<file path="src/rtl/select_my_action.sv">
// rtl/select_my_action.sv - forwarding-role selection with optional flag write-back
// Write-back sequence is built only when SMA_MEM_WRITEBACK_EN is defined.
module select_my_action #(
   parameter int WORD_WIDTH   = 16,
   parameter int ADDR_WIDTH   = 11,
   parameter int SINK_ID_BASE = 64,
   parameter logic [ADDR_WIDTH-1:0] FLAG_BASE = 11'h000
) (
   input  logic                  clock,
   input  logic                  nrst,
   input  logic                  en,
   input  logic                  start,
   output logic [ADDR_WIDTH-1:0] address,
   output logic                  wr_en,
   input  logic [WORD_WIDTH-1:0] nexthop,
   input  logic [WORD_WIDTH-1:0] nextsinks,
   output logic [WORD_WIDTH-1:0] action,
   output logic [WORD_WIDTH-1:0] data_out,
   output logic                  forAggregation,
   output logic                  done
);

   typedef enum logic [2:0] {IDLE, DECIDE, WR_AGG, WR_CODE, WR_HOP, DONE} state_t;

   state_t                state, next_state;
   logic                  is_self, is_sink, done_next;
   logic [1:0]            dec_code;
   logic [WORD_WIDTH-1:0] dec_action;

   always_comb begin
      is_self    = (nexthop == nextsinks);
      is_sink    = (nexthop >= WORD_WIDTH'(SINK_ID_BASE));
      dec_action = nexthop;
      dec_code   = 2'd0;
      if (is_self) begin
         dec_code = 2'd2;
      end else if (is_sink) begin
         dec_action = nextsinks;
         dec_code   = 2'd1;
      end
   end

   always_comb begin
      next_state = state;
      if (en) begin
         next_state = IDLE;
      end else begin
         case (state)
            IDLE:    if (start) next_state = DECIDE;
`ifdef SMA_MEM_WRITEBACK_EN
            DECIDE:  next_state = WR_AGG;
            WR_AGG:  next_state = WR_CODE;
            WR_CODE: next_state = WR_HOP;
            WR_HOP:  next_state = DONE;
`else
            DECIDE:  next_state = DONE;
`endif
            DONE:    next_state = DONE;
            default: next_state = IDLE;
         endcase
      end
   end

`ifdef SMA_MEM_WRITEBACK_EN
   // done rises on the edge that leaves the last write state
   assign done_next = !en && ((state == WR_HOP) || (state == DONE));
`else
   assign done_next = !en && (state == DONE);
`endif

   always_ff @(posedge clock or negedge nrst) begin
      if (!nrst) begin
         state          <= IDLE;
         action         <= '0;
         forAggregation <= 1'b0;
         done           <= 1'b0;
      end else begin
         state <= next_state;
         done  <= done_next;
         if (state == DECIDE && !en) begin
            action         <= dec_action;
            forAggregation <= is_self;
         end
      end
   end

`ifdef SMA_MEM_WRITEBACK_EN
   localparam logic [ADDR_WIDTH-1:0] AGG_ADDR  = FLAG_BASE + ADDR_WIDTH'(2);
   localparam logic [ADDR_WIDTH-1:0] CODE_ADDR = FLAG_BASE + ADDR_WIDTH'(4);
   localparam logic [ADDR_WIDTH-1:0] HOP_ADDR  = FLAG_BASE + ADDR_WIDTH'(6);

   logic [1:0]            code_r;
   logic [ADDR_WIDTH-1:0] address_r;
   logic [WORD_WIDTH-1:0] data_r;
   logic                  wr_en_r;

   // Each write word is staged on the edge entering its WR_* state.
   always_ff @(posedge clock or negedge nrst) begin
      if (!nrst) begin
         code_r    <= 2'd0;
         address_r <= '0;
         data_r    <= '0;
         wr_en_r   <= 1'b0;
      end else begin
         wr_en_r <= 1'b0;
         if (!en) begin
            case (state)
               DECIDE: begin
                  code_r    <= dec_code;
                  wr_en_r   <= 1'b1;
                  address_r <= AGG_ADDR;
                  data_r    <= {{(WORD_WIDTH-1){1'b0}}, is_self};
               end
               WR_AGG: begin
                  wr_en_r   <= 1'b1;
                  address_r <= CODE_ADDR;
                  data_r    <= {{(WORD_WIDTH-2){1'b0}}, code_r};
               end
               WR_CODE: begin
                  wr_en_r   <= 1'b1;
                  address_r <= HOP_ADDR;
                  data_r    <= action;
               end
               default: ;
            endcase
         end
      end
   end

   assign address  = address_r;
   assign data_out = data_r;
   assign wr_en    = wr_en_r;
`else
   assign address  = FLAG_BASE & {ADDR_WIDTH{1'b0}};
   assign data_out = '0;
   assign wr_en    = 1'b0;
`endif

endmodule

</file>
<file path="config.mk">
export PLATFORM = asap7
export DESIGN_NAME = select_my_action
export DESIGN_NICKNAME = d
export VERILOG_FILES = /design/src/rtl/select_my_action.sv
export SDC_FILE = /design/constraint.sdc
export NUM_CORES = 1
export LEC_CHECK = 0
export ABC_AREA = 1
export BUFFER_PORTS_ARGS = -buffer_cell BUFx2_ASAP7_75t_R
export CAP_MARGIN = 20
export CORE_MARGIN = 1
export CORE_UTILIZATION = 45
export CORNER = BC
export CTS_CLUSTER_SIZE = 10
export DETAILED_ROUTE_END_ITERATION = 10
export GPL_TIMING_DRIVEN = 0
export HOLD_SLACK_MARGIN = 2.0
export PLACE_DENSITY_LB_ADDON = 0.3
export SYNTH_ARGS = -nofsm -noshare
export SYNTH_HDL_FRONTEND = slang
export SYNTH_SLANG_ARGS = --single-unit
</file>
<file path="constraint.sdc">
# times in ps, capacitances in fF
create_clock -name clock -period 190 [get_ports clock]
set_input_delay 9.5 -clock clock [delete_from_list [all_inputs] [get_ports clock]]
set_output_delay 9.5 -clock clock [all_outputs]
set_load 2 [all_outputs]
</file>
**Yosys cells after proc, flatten, opt, wreduce, memory -nomap -nowiden**

Cells that the tools add are included.

- Add/subtract/negate cells: 0
- $mul: 0
- Div/mod/pow operators: 0
- $lt $le $gt $ge: 1
- Eq/ne operators: 4
- Shifts and indexed selects: 0
- Muxes and demuxes: 5
- Bitwise gates (word level): 0
- Reduce and logical (&&, ||, !) cells: 5

Operators with widths:

| operator | count |
|---|---|
| 16-bit 2-to-1 mux | 2 |
| 16-bit equality test | 1 |
| 16-bit by 7-bit >= comparator with 1-bit output (second input constant) | 1 |
| 3-bit 2-to-1 mux | 2 |
| 3-bit case mux with 2 select lines | 1 |
| 3-bit by 1-bit equality test with 1-bit output (second input constant) | 1 |
| 3-bit equality test (second input constant) | 1 |
| 3-bit logical NOT | 1 |
| 3-bit != test (second input constant) | 1 |
| 1-bit logical AND | 2 |
| 2-bit OR reduction | 1 |
| 1-bit logical NOT | 1 |

- Register bits: 21
- Bits in latches: 0
- Memory bits (writable): 0
- Memory bits (read-only): 0
- Logic and storage cells: 19
- Memories: 0

**Depth between registers and ports, before layout**

Gate-level depths: netlist (run 1).

- Word-level depth: 4
- Gate-level depth with buffers: 6

**Least setup slack after synthesis (run 1)**

No wires, ideal clock.

- Path kind: reg-to-reg
- From: register state[0]
- To: register action[10]
- Setup time: 15.4 ps
- Arrival: 129.3 ps
- Data required time: 174.6 ps
- Slack: 45.2 ps
- Stages on the path, launching flop included: 6
- Period minus slack after synthesis: 144.8 ps
- Cell sequence: DFFASRHQNx1 NOR2x2 NAND2x2 INVx6 BUFx6f OAI22x1

- Longest elaborated chain between the ends: 2

RTL lines:

| item | RTL line | source |
|---|---|---|
| from (decl) | 25 | `state_t state, next_state;` |
| from (signal assigned) | 78 | `state <= next_state;` |
| 3-bit by 1-bit equality test with 1-bit output | 80 | `if (state == DECIDE && !en) begin` |
| 1-bit logical AND | 80 |  |
| to (signal assigned) | 81 | `action <= dec_action;` |
| to (decl) | 17 | `output logic [WORD_WIDTH-1:0] action,` |

No other way between the ends.
A chain may end at the register's enable or synchronous reset.

**Worst setup path after layout (run 1)**

- From: register state[0]
- To: register action[2]

Same word-level chain as after synthesis.

==> impl_results.md, run 1 <==
- Outcome: finished clean
- Avg Inst Size Synth: 0.1322 µm²
- Cells after synthesis: 164
- Global placer's final weighted congestion: 0.5067
- Hold Buf Count CTS: 45
- Die width: 8.941 µm
- Diode count: 0
- Clock Latency Late Sink: 35 ps
- CTS H-tree depth: 1
- Most frequent CP cell: OAI21x1
- Peak supply drop: 4.049 mV
- Die Height: 8.941 µm
- Dpl hpwl: 368.3 µm
- Die area: 79.94 µm²
- Clock transition at the registers of the reported paths: 29 ps
- Vias in the first global route: 1805
- First-pass GRT wire length: 771 µm
- Power Density: 16190 nW/µm²
- Post-synth top area share: 34.97%
- Setup Slack @ Placement: 33.16 ps
- Area delta synth->final: 50.31%
- Cell taking the most area after synthesis: DFFASRHQNx1
- Gr usage total: 7.721%
- Gates resized, CTS repair: 0
- Synthesized flop and latch total: 20
- Core Area: 46.66 µm²
- Placed Cells: 313
- Crit path kind: reg -> reg
- DRC: 0
- Post-synthesis compound-gate area fraction: 14.12%
- Max_slew headroom: 78.46%
- CP required: 213 ps
- Sequential area share after synthesis: 34.97%
- TritonCTS Buffers: 3
- Critical path endpoint category: flop
- Slew @ Worst Pin: 68.93 ps
- Data arrival, critical path: 199 ps
- Pin count of the biggest net entering global routing: 21
- I/O pins: 82
- CTS max path bufs: 2
- Adder-cell share of the synthesized area: 0%
- Total grt overflow: 0
- Core Rows: 25
- Via/cell ratio: 4.961
- Crit path max fanout: 10
- Fmax: 5.672 GHz
- # setup viols final: 0
- # clock sinks: 20
- R2R depth: 7
- Layout cell share with drive strength beyond 1: 52.56%
- Total wire length: 487 µm
- RSZ-0062 raised after global routing: false
- Largest family of logic cells by synthesized area: simple AND/OR/NAND/NOR gates
- Vias: 1796
- First-pass DRT Iterations: 2
- Xor and xnor area share after synthesis: 11.84%
- Post-CTS Setup Inserts: 0
- Final Hold Viols: 0
- Minimum clock period: 176.3 ps
- Port bufs: 53
- Max-Cap Viols: 0
- Synth top area cells: DFFASRHQNx1 (35%), BUFx2 (10%), OAI21x1 (7.0%)
- Pleak: 17.22 nW
- Slowest stage delay, CP: 50 ps
- Yosys cell types: 21
- Routed wire per std cell: 1.345 µm
- Critical-path cell list: NOR2x2 -> NAND2x2 -> INVx6 -> BUFx12f -> OAI21x1 -> OAI21x1 -> BUFx2
- Final Net Count: 349
- Final period util: 92.79%
- Antenna Nets Post-Route: 0
- Post-synthesis simple-gate area fraction: 21.12%
- Hold path depth: 4
- Clk_skew: 3.645 ps
- CTS tree: built
- Hold WC Path Type: in -> reg
- TNS Setup: 0 ps
- Final cell count without fillers: 362
- Synth warn: 1
- CTS Root Cell: BUFx2
- Mapped cell area: 21.68 µm²
- Crit-path slowest cell: DFFASRHQNx1
- Fin. max-slew vios: 0
- Util after Layout: 69.84%
- CP Launch Type: flop
- Initial core utilization: 46.47%
- Final worst slack: 13.69 ps
- Starting DRT DRC Count: 20
==> logic make-up after synthesis <==
| kind of cell | Yosys count |
|---|---|
| buffers and inverters | 58 |
| AO/OA/AOI/OAI | 24 |
| flip-flops | 20 |
| other | 2 |
| AND/OR/NAND/NOR | 44 |
| XOR/XNOR | 16 |
==> state kept, by name, summed over array words and instances (netlist names) <==
register and flops:
forAggregation 1, done 1, action 16, state 2
==> final cells by class <==
type | count | area (µm²)
multi-input combinational | 84 | 10.21
clock buffer | 3 | 0.2187
buffer | 32 | 2.595
tap | 50 | 1.458
timing repair buffer | 98 | 7.144
clock inverter | 1 | 0.07290
inverter | 26 | 1.210
sequential | 20 | 7.582
tie | 48 | 2.100
fill | 271 | 14.07
==> cells in the mapped netlist, drive strengths merged <==
| cell type | number |
|---|---|
| NOR3 | 2 |
| NAND2 | 22 |
| TIEHI | 1 |
| XNOR2 | 9 |
| OR4 | 1 |
| BUF | 32 |
| OAI21 | 13 |
| TIELO | 1 |
| NOR2 | 9 |
| DFFASRHQN | 20 |
| INV | 26 |
| AO21 | 1 |
| AND2 | 7 |
| XOR2 | 7 |
| OAI22 | 10 |
| NAND3 | 3 |
==> stage by stage <==
step	cell area [µm²]	power [mW]	hold slack, ps
final	32.59	0.5276	3.099
after global routing	32.59	0.5473	2.620
after CTS	32.59	0.5294	2.185
after detailed placement	29.01	0.4212	20.00
after global placement	29.01	0.4197	19.91
after floorplan	23.69	0.3472	-7.404
==> layer usage <==
layer / vias to the layer above / track usage, % / routed length [µm]
M5: 0 / 4.451 / 48
M1: 720 / - / -
M7: - / 0 / 0
M4: 47 / 3.620 / 61
M6: 0 / 0 / 0
M2: 896 / 14.08 / 149
M3: 133 / 15.75 / 227
==> path summary, 6_finish.rpt <==
kind / from / end / slack (ps)
max: state[0] / action[2] / 14
min: en / state[2] / 3
max reg2reg: state[0] / action[2] / 14
min reg2reg: action[15] / action[15] / 39
max in group asynchronous: nrst / action[14] / 158
min in group asynchronous: nrst / done / 11
==> where the power goes <==
| group | total, mW | internal (mW) | switching (mW) |
|---|---|---|---|
| logic | 0.254 | 0.129 | 0.125 |
| clock network | 0.0786 | 0.0246 | 0.0541 |
| registers | 0.195 | 0.174 | 0.0209 |
==> layout by cell type (no fill, tap or decap), drive strengths merged, types with 9 or more instances in the layout <==
cell	netlist	final
NOR2	9	9
INV	26	27
OAI21	13	13
TIELO	1	28
TIEHI	1	20
XNOR2	9	9
OAI22	10	10
NAND2	22	22
DFFASRHQN	20	20
BUF	32	133
==> critical path: cells and delay by family (launching register included) <==
kind,cells,cell delay [ps]
AOI/OAI and AO/OA,2,20
buffers and inverters,3,50
and+or+nand+nor,2,37
DFF,1,50
Note: power is estimated with default switching activity, not from simulation.
==> run 2, diff against run 1 <==
Settings changed: REMOVE_ABC_BUFFERS set to 1.
==> run 2 against run 1 <==
  * Utilization fell by 5.5 points
  * Cell count fell by 9.1%
  * Maximum frequency fell by 0.56%
  * Clock skew fell by 1.9 ps
  * First-iteration DRC count fell by 50%
  * Power fell by 0.68%
  * Clock-buffer cell count rose by 1
  * Largest power group unchanged
==> impl_results.md, run 2 (same netlist as run 1, synthesis figures left out) <==
- Share of power burned in registers: 37.2% (was 37.0%)
- Sw power: 0.1891 mW (was 0.1994 mW)
- Combinational Power Share: 44.6% (was 48.1%)
- Layout cell share with drive strength beyond 1: 46.95% (was 52.56%)
- Power Density: 17460 nW/µm² (was 16190 nW/µm²)
- Util after Layout: 64.34% (was 69.84%)
- CTS H-tree depth: 1 (unchanged)
- Gates resized, CTS repair: 0 (unchanged)
- Pin count of the biggest net entering global routing: 27 (was 21)
- Final Net Count: 316 (was 349)
- Net Sw Frac: 36.08% (was 37.80%)
- RSZ-0062 raised after global routing: false (unchanged)
- Reg area: 7.582 µm² (unchanged)
- Starting DRT DRC Count: 10 (was 20)
- Data arrival, critical path: 202 ps (was 199 ps)
- Max-Cap Viols: 0 (unchanged)
- Dpl hpwl: 310.1 µm (was 368.3 µm)
- Final Hold Viols: 0 (unchanged)
- TNS Setup: 0 ps (unchanged)
- Vias: 1632 (was 1796)
- Fin. max-slew vios: 0 (unchanged)
- Global placer's final weighted congestion: 0.4990 (was 0.5067)
- Slew @ Worst Pin: 154.9 ps (was 68.93 ps)
- Post-CTS Setup Inserts: 0 (unchanged)
- Hold WC Path Type: in -> async (was in -> reg)
- Clock transition at the registers of the reported paths: 25 ps (was 29 ps)
- # setup viols final: 0 (unchanged)
- Diode count: 0 (unchanged)
- Multi-input logic area: 10.21 µm² (unchanged)
- Gr usage total: 6.865% (was 7.721%)
- CP Launch Type: flop (unchanged)
- CP required: 214 ps (was 213 ps)
- Outcome: finished clean (unchanged)
- Die width: 8.941 µm (unchanged)
- Top reg by flops: action (unchanged)
- Die area: 79.94 µm² (unchanged)
- Core Area: 46.66 µm² (unchanged)
- CTS Root Cell: BUFx2 (unchanged)
- Core Rows: 25 (unchanged)
- Placed cell area: 26.42 µm² (was 29.01 µm²)
- Clock Latency Late Sink: 34 ps (was 35 ps)
- Antenna Nets Post-Route: 0 (unchanged)
- Pleak: 14.72 nW (was 17.22 nW)
- FILL cells: 273 (was 271)
- Largest regs: action (16), state (2) (unchanged)
- Minimum clock period: 177.3 ps (was 176.3 ps)
- Via/cell ratio: 4.960 (was 4.961)
- DRC: 0 (unchanged)
- Critical path endpoint category: flop (unchanged)
- I/O pins: 82 (unchanged)
- Port bufs: 53 (unchanged)
- Die Height: 8.941 µm (unchanged)
- Fmax: 5.640 GHz (was 5.672 GHz)
- # clock sinks: 20 (unchanged)
- Clk_skew: 1.714 ps (was 3.645 ps)
- Worst hold slack: 3.475 ps (was 3.099 ps)
- Max_slew headroom: 51.59% (was 78.46%)
- Most common cell after layout, fill and taps aside: BUFx2 (unchanged)
- Crit path kind: reg -> reg (unchanged)
- First-pass GRT wire length: 690 µm (was 771 µm)
- Routed wire per std cell: 1.280 µm (was 1.345 µm)
- Leading cell types in the layout, fill and taps excluded: BUFx2 (100), TIELOx1 (28), INVx1 (25) (was BUFx2 (131), TIELOx1 (28), INVx1 (25))
- CTS max path bufs: 2 (unchanged)
- Crit path max fanout: 26 (was 10)
- First-pass DRT Iterations: 2 (unchanged)
- Area delta synth->final: 38.47% (was 50.31%)
- Peak supply drop: 3.785 mV (was 4.049 mV)
- Clk pwr share: 18.2% (was 14.9%)
- Design area: 30.02 µm² (was 32.59 µm²)
- Total grt overflow: 0 (unchanged)
- TritonCTS Buffers: 3 (unchanged)
- CTS tree: built (unchanged)
- Internal Power: 0.3349 mW (was 0.3282 mW)
- Total wire length: 421 µm (was 487 µm)
- Max reg flops: 16 (unchanged)
- Vias in the first global route: 1620 (was 1805)
- Hold Buf Count CTS: 44 (was 45)
- Final period util: 93.32% (was 92.79%)
- Initial core utilization: 46.47% (unchanged)
[run 2: changes by cell type in the layout (fill, tap and decap cells not counted)]
cell,previous run,this run
INVx3,1,0
BUFx8,0,1
BUFx6f,1,0
BUFx2,131,100
BUFx12f,1,0
[run 2: through the flow]
step	instances	total power, mW	setup slack (ps)
4_1_cts	329	0.5267	16.18
3_5_place_dp	281	0.4036	7.298
6_report	329	0.5240	12.70
3_3_place_gp	281	0.4035	7.771
5_1_grt	329	0.5443	4.757
2_1_floorplan	178	0.3301	40.01
[run 2: final cells by class]
class | instances | area share, %
clock buffers | 4 | 1.311
inverters | 26 | 4.031
multi-input cells | 84 | 34.00
repair buffers | 97 | 23.56
tie cells | 48 | 6.994
well taps | 50 | 4.857
flip-flops and latches | 20 | 25.25
[run 2: per-layer routing]
layer	wire length (µm)	vias up	global-route usage, %
M1	-	654	-
M2	150	832	13.46
M3	173	112	12.13
M4	68	34	5.194
M5	28	0	3.352
M6	0	0	0
M7	0	-	0
[run 2: final timing paths]
path | endpoint | slack [ps] | from | depth (start not counted)
setup / recovery | action[4] | 13 | state[0] | 6
hold / removal | done | 3 | nrst | 3
setup reg to reg | action[4] | 13 | state[0] | 6
hold reg to reg | action[13] | 40 | action[13] | 1
max in group asynchronous | action[14] | 172 | nrst | 3
min in group clock | state[2] | 6 | en | 4
[run 2: power groups by stage]
stage | clock [mW] | sequential (mW) | combinational, mW
after floorplan | 0 | 0.197 | 0.133
after global placement | 0 | 0.199 | 0.204
after detailed placement | 0 | 0.199 | 0.205
after CTS | 0.0971 | 0.195 | 0.234
after global routing | 0.102 | 0.197 | 0.245
final | 0.0953 | 0.195 | 0.234
[run 2: worst max-delay path, stage by stage, from the launching register on]
cell	delay (ps)
DFFASRHQNx1	49
NOR2x2	15
NAND2x2	22
INVx6	27
OAI21x1	16
OAI21x1	11
BUFx2	14
==> run 3, diff against run 2 <==
Settings changed: SETUP_SLACK_MARGIN set to 30.0, SLEW_MARGIN set to 15.
==> run 3 against run 2 <==
  * Cell count grew 1.5%
  * Critical path type is now in -> reg
  * Combinational power decreased by 2%
  * Hold slack got worse by 0.31 ps
  * Via count up 2.1%
==> impl_results.md, run 3 (same netlist as run 1, synthesis figures left out) <==
- Outcome: finished clean (unchanged)
- Diode count: 0 (unchanged)
- Largest regs: action (16), state (2) (unchanged)
- GRT busiest layer: M2 (unchanged)
- Sw power: 0.1879 mW (was 0.1891 mW)
- First-pass DRT Iterations: 2 (unchanged)
- TritonCTS Buffers: 3 (unchanged)
- Global placer's final weighted congestion: 0.4990 (unchanged)
- Core Rows: 25 (unchanged)
- Design area: 30.55 µm² (was 30.02 µm²)
- RSZ-0062 raised after global routing: false (unchanged)
- Peak supply drop: 3.769 mV (was 3.785 mV)
- Layout cell share with drive strength beyond 1: 47.89% (was 46.95%)
- # clock sinks: 20 (unchanged)
- Combinational Power Share: 44.1% (was 44.6%)
- Die width: 8.941 µm (unchanged)
- Data arrival, critical path: 168 ps (was 202 ps)
- Pleak: 15.45 nW (was 14.72 nW)
- Internal Power: 0.3314 mW (was 0.3349 mW)
- Clk pwr share: 18.3% (was 18.2%)
- Total grt overflow: 0 (unchanged)
- Net Sw Frac: 36.18% (was 36.08%)
- FILL cells: 261 (was 273)
- Antenna Nets Post-Route: 0 (unchanged)
- Hold WC Path Type: in -> async (unchanged)
- # setup viols final: 0 (unchanged)
- Top reg by flops: action (unchanged)
- Total power: 0.5193 mW (was 0.5240 mW)
- Die Height: 8.941 µm (unchanged)
- Gr usage total: 6.893% (was 6.865%)
- CTS max path bufs: 2 (unchanged)
- Total wire length: 424 µm (was 421 µm)
- Power Density: 17000 nW/µm² (was 17460 nW/µm²)
- Core Area: 46.66 µm² (unchanged)
- First-pass GRT wire length: 699 µm (was 690 µm)
- Die area: 79.94 µm² (unchanged)
- Critical path endpoint category: flop (unchanged)
- Clock transition at the registers of the reported paths: 25 ps (about the same)
- CP required: 212 ps (was 214 ps)
- Leading cell types in the layout, fill and taps excluded: BUFx2 (100), TIELOx1 (28), INVx1 (25) (unchanged)
- Max reg flops: 16 (unchanged)
- Most common cell after layout, fill and taps aside: BUFx2 (unchanged)
- Clk_skew: 1.840 ps (was 1.714 ps)
- Routed wire per std cell: 1.269 µm (was 1.280 µm)
- GRT M2 Usage: 13.70% (was 13.46%)
- Area delta synth->final: 40.89% (was 38.47%)
- I/O pins: 82 (unchanged)
- Final Net Count: 321 (was 316)
- Initial core utilization: 46.47% (unchanged)
- Port bufs: 53 (unchanged)
- CTS tree: built (unchanged)
- CP Launch Type: input pin (was flop)
- TNS Setup: 0 ps (unchanged)
- Max_slew headroom: 51.14% (was 51.59%)
- Slew @ Worst Pin: 156.3 ps (was 154.9 ps)
- Final cell count without fillers: 334 (was 329)
- Crit path kind: in -> reg (was reg -> reg)
- Minimum clock period: 146.1 ps (was 177.3 ps)
- Util after Layout: 65.47% (was 64.34%)
- Placed cell area: 26.42 µm² (unchanged)
- Placed Cells: 281 (unchanged)
- DRC: 0 (unchanged)
- CTS H-tree depth: 1 (unchanged)
- Clock Latency Late Sink: 34 ps (about the same)
- M4 Usage GRT: 5.089% (was 5.194%)
- Fin. max-slew vios: 0 (unchanged)
- Dpl hpwl: 310.1 µm (unchanged)
- Vias: 1667 (was 1632)
- CTS Root Cell: BUFx2 (unchanged)
- Via/cell ratio: 4.991 (was 4.960)
- Crit path max fanout: 22 (was 26)
- Vias in the first global route: 1629 (was 1620)
- Max-Cap Viols: 0 (unchanged)
- M3 Use GR: 12.26% (was 12.13%)
- Share of power burned in registers: 37.6% (was 37.2%)
- Fmax: 6.843 GHz (was 5.640 GHz)
- Final period util: 76.91% (was 93.32%)
- Final Hold Viols: 0 (unchanged)
- Pin count of the biggest net entering global routing: 27 (unchanged)
- Starting DRT DRC Count: 9 (was 10)
-- run 3: changes by cell type in the layout (fill, tap and decap cells not counted), sizes merged --
cell / change
BUF: +5
-- run 3: repair_timing --
action,in CTS,in global routing
setup buffers,0,5
endpoints found under the setup margin,5,15
hold buffers,44,0
endpoints found under the hold margin,39,0
pin swaps,0,1
resized for setup,1,0
-- run 3: final timing paths --
path                                   from        endpoint  slack [ps]  depth (start not counted)
worst max-delay path            nexthop[14]       action[3]          44                          6
worst min-delay path                   nrst            done           3                          3
worst max register to register     state[0]  forAggregation          45                          6
worst min register to register   action[13]      action[13]          40                          1
max in group asynchronous              nrst       action[5]         173                          3
min in group clock                       en        state[2]           6                          4
-- run 3: layout make-up --
class / instances / area [µm²] / area share [%]
timing repair buffer: 102 / 7.567 / 24.77
tap: 50 / 1.458 / 4.773
multi-input combinational: 84 / 10.21 / 33.41
clock buffer: 4 / 0.3937 / 1.289
inverter: 26 / 1.239 / 4.057
tie: 48 / 2.100 / 6.874
sequential: 20 / 7.582 / 24.82
-- run 3: through the flow --
step           worst slack, ps  hold slack, ps
4_1_cts                  31.55           3.745
2_1_floorplan            40.01          -7.404
5_1_grt                  38.15           2.116
3_5_place_dp             7.298           20.95
3_3_place_gp             7.771           19.90
6_report                 43.86           3.164
-- run 3: critical path, stage by stage --
cell     delay [ps]
BUFx2            12
NOR2x1           10
NAND3x1          14
NOR2x1           66
AND2x2           40
OAI21x1          10
-- run 3: metal layers --
metal | up-vias | wire [µm] | share of wire [%]
M7 | - | 0 | 0
M6 | 0 | 0 | 0
M5 | 0 | 28 | 6.6
M4 | 34 | 66 | 16
M3 | 115 | 175 | 41
M2 | 854 | 153 | 36
M1 | 664 | - | -
-- run 3: power groups by stage --
stage          clock, mW  sequential, mW  combinational, mW
2_1_floorplan          0           0.197              0.133
3_3_place_gp           0           0.199              0.204
3_5_place_dp           0           0.199              0.205
4_1_cts           0.0971           0.195              0.225
5_1_grt            0.102           0.197              0.240
6_report          0.0953           0.195              0.229
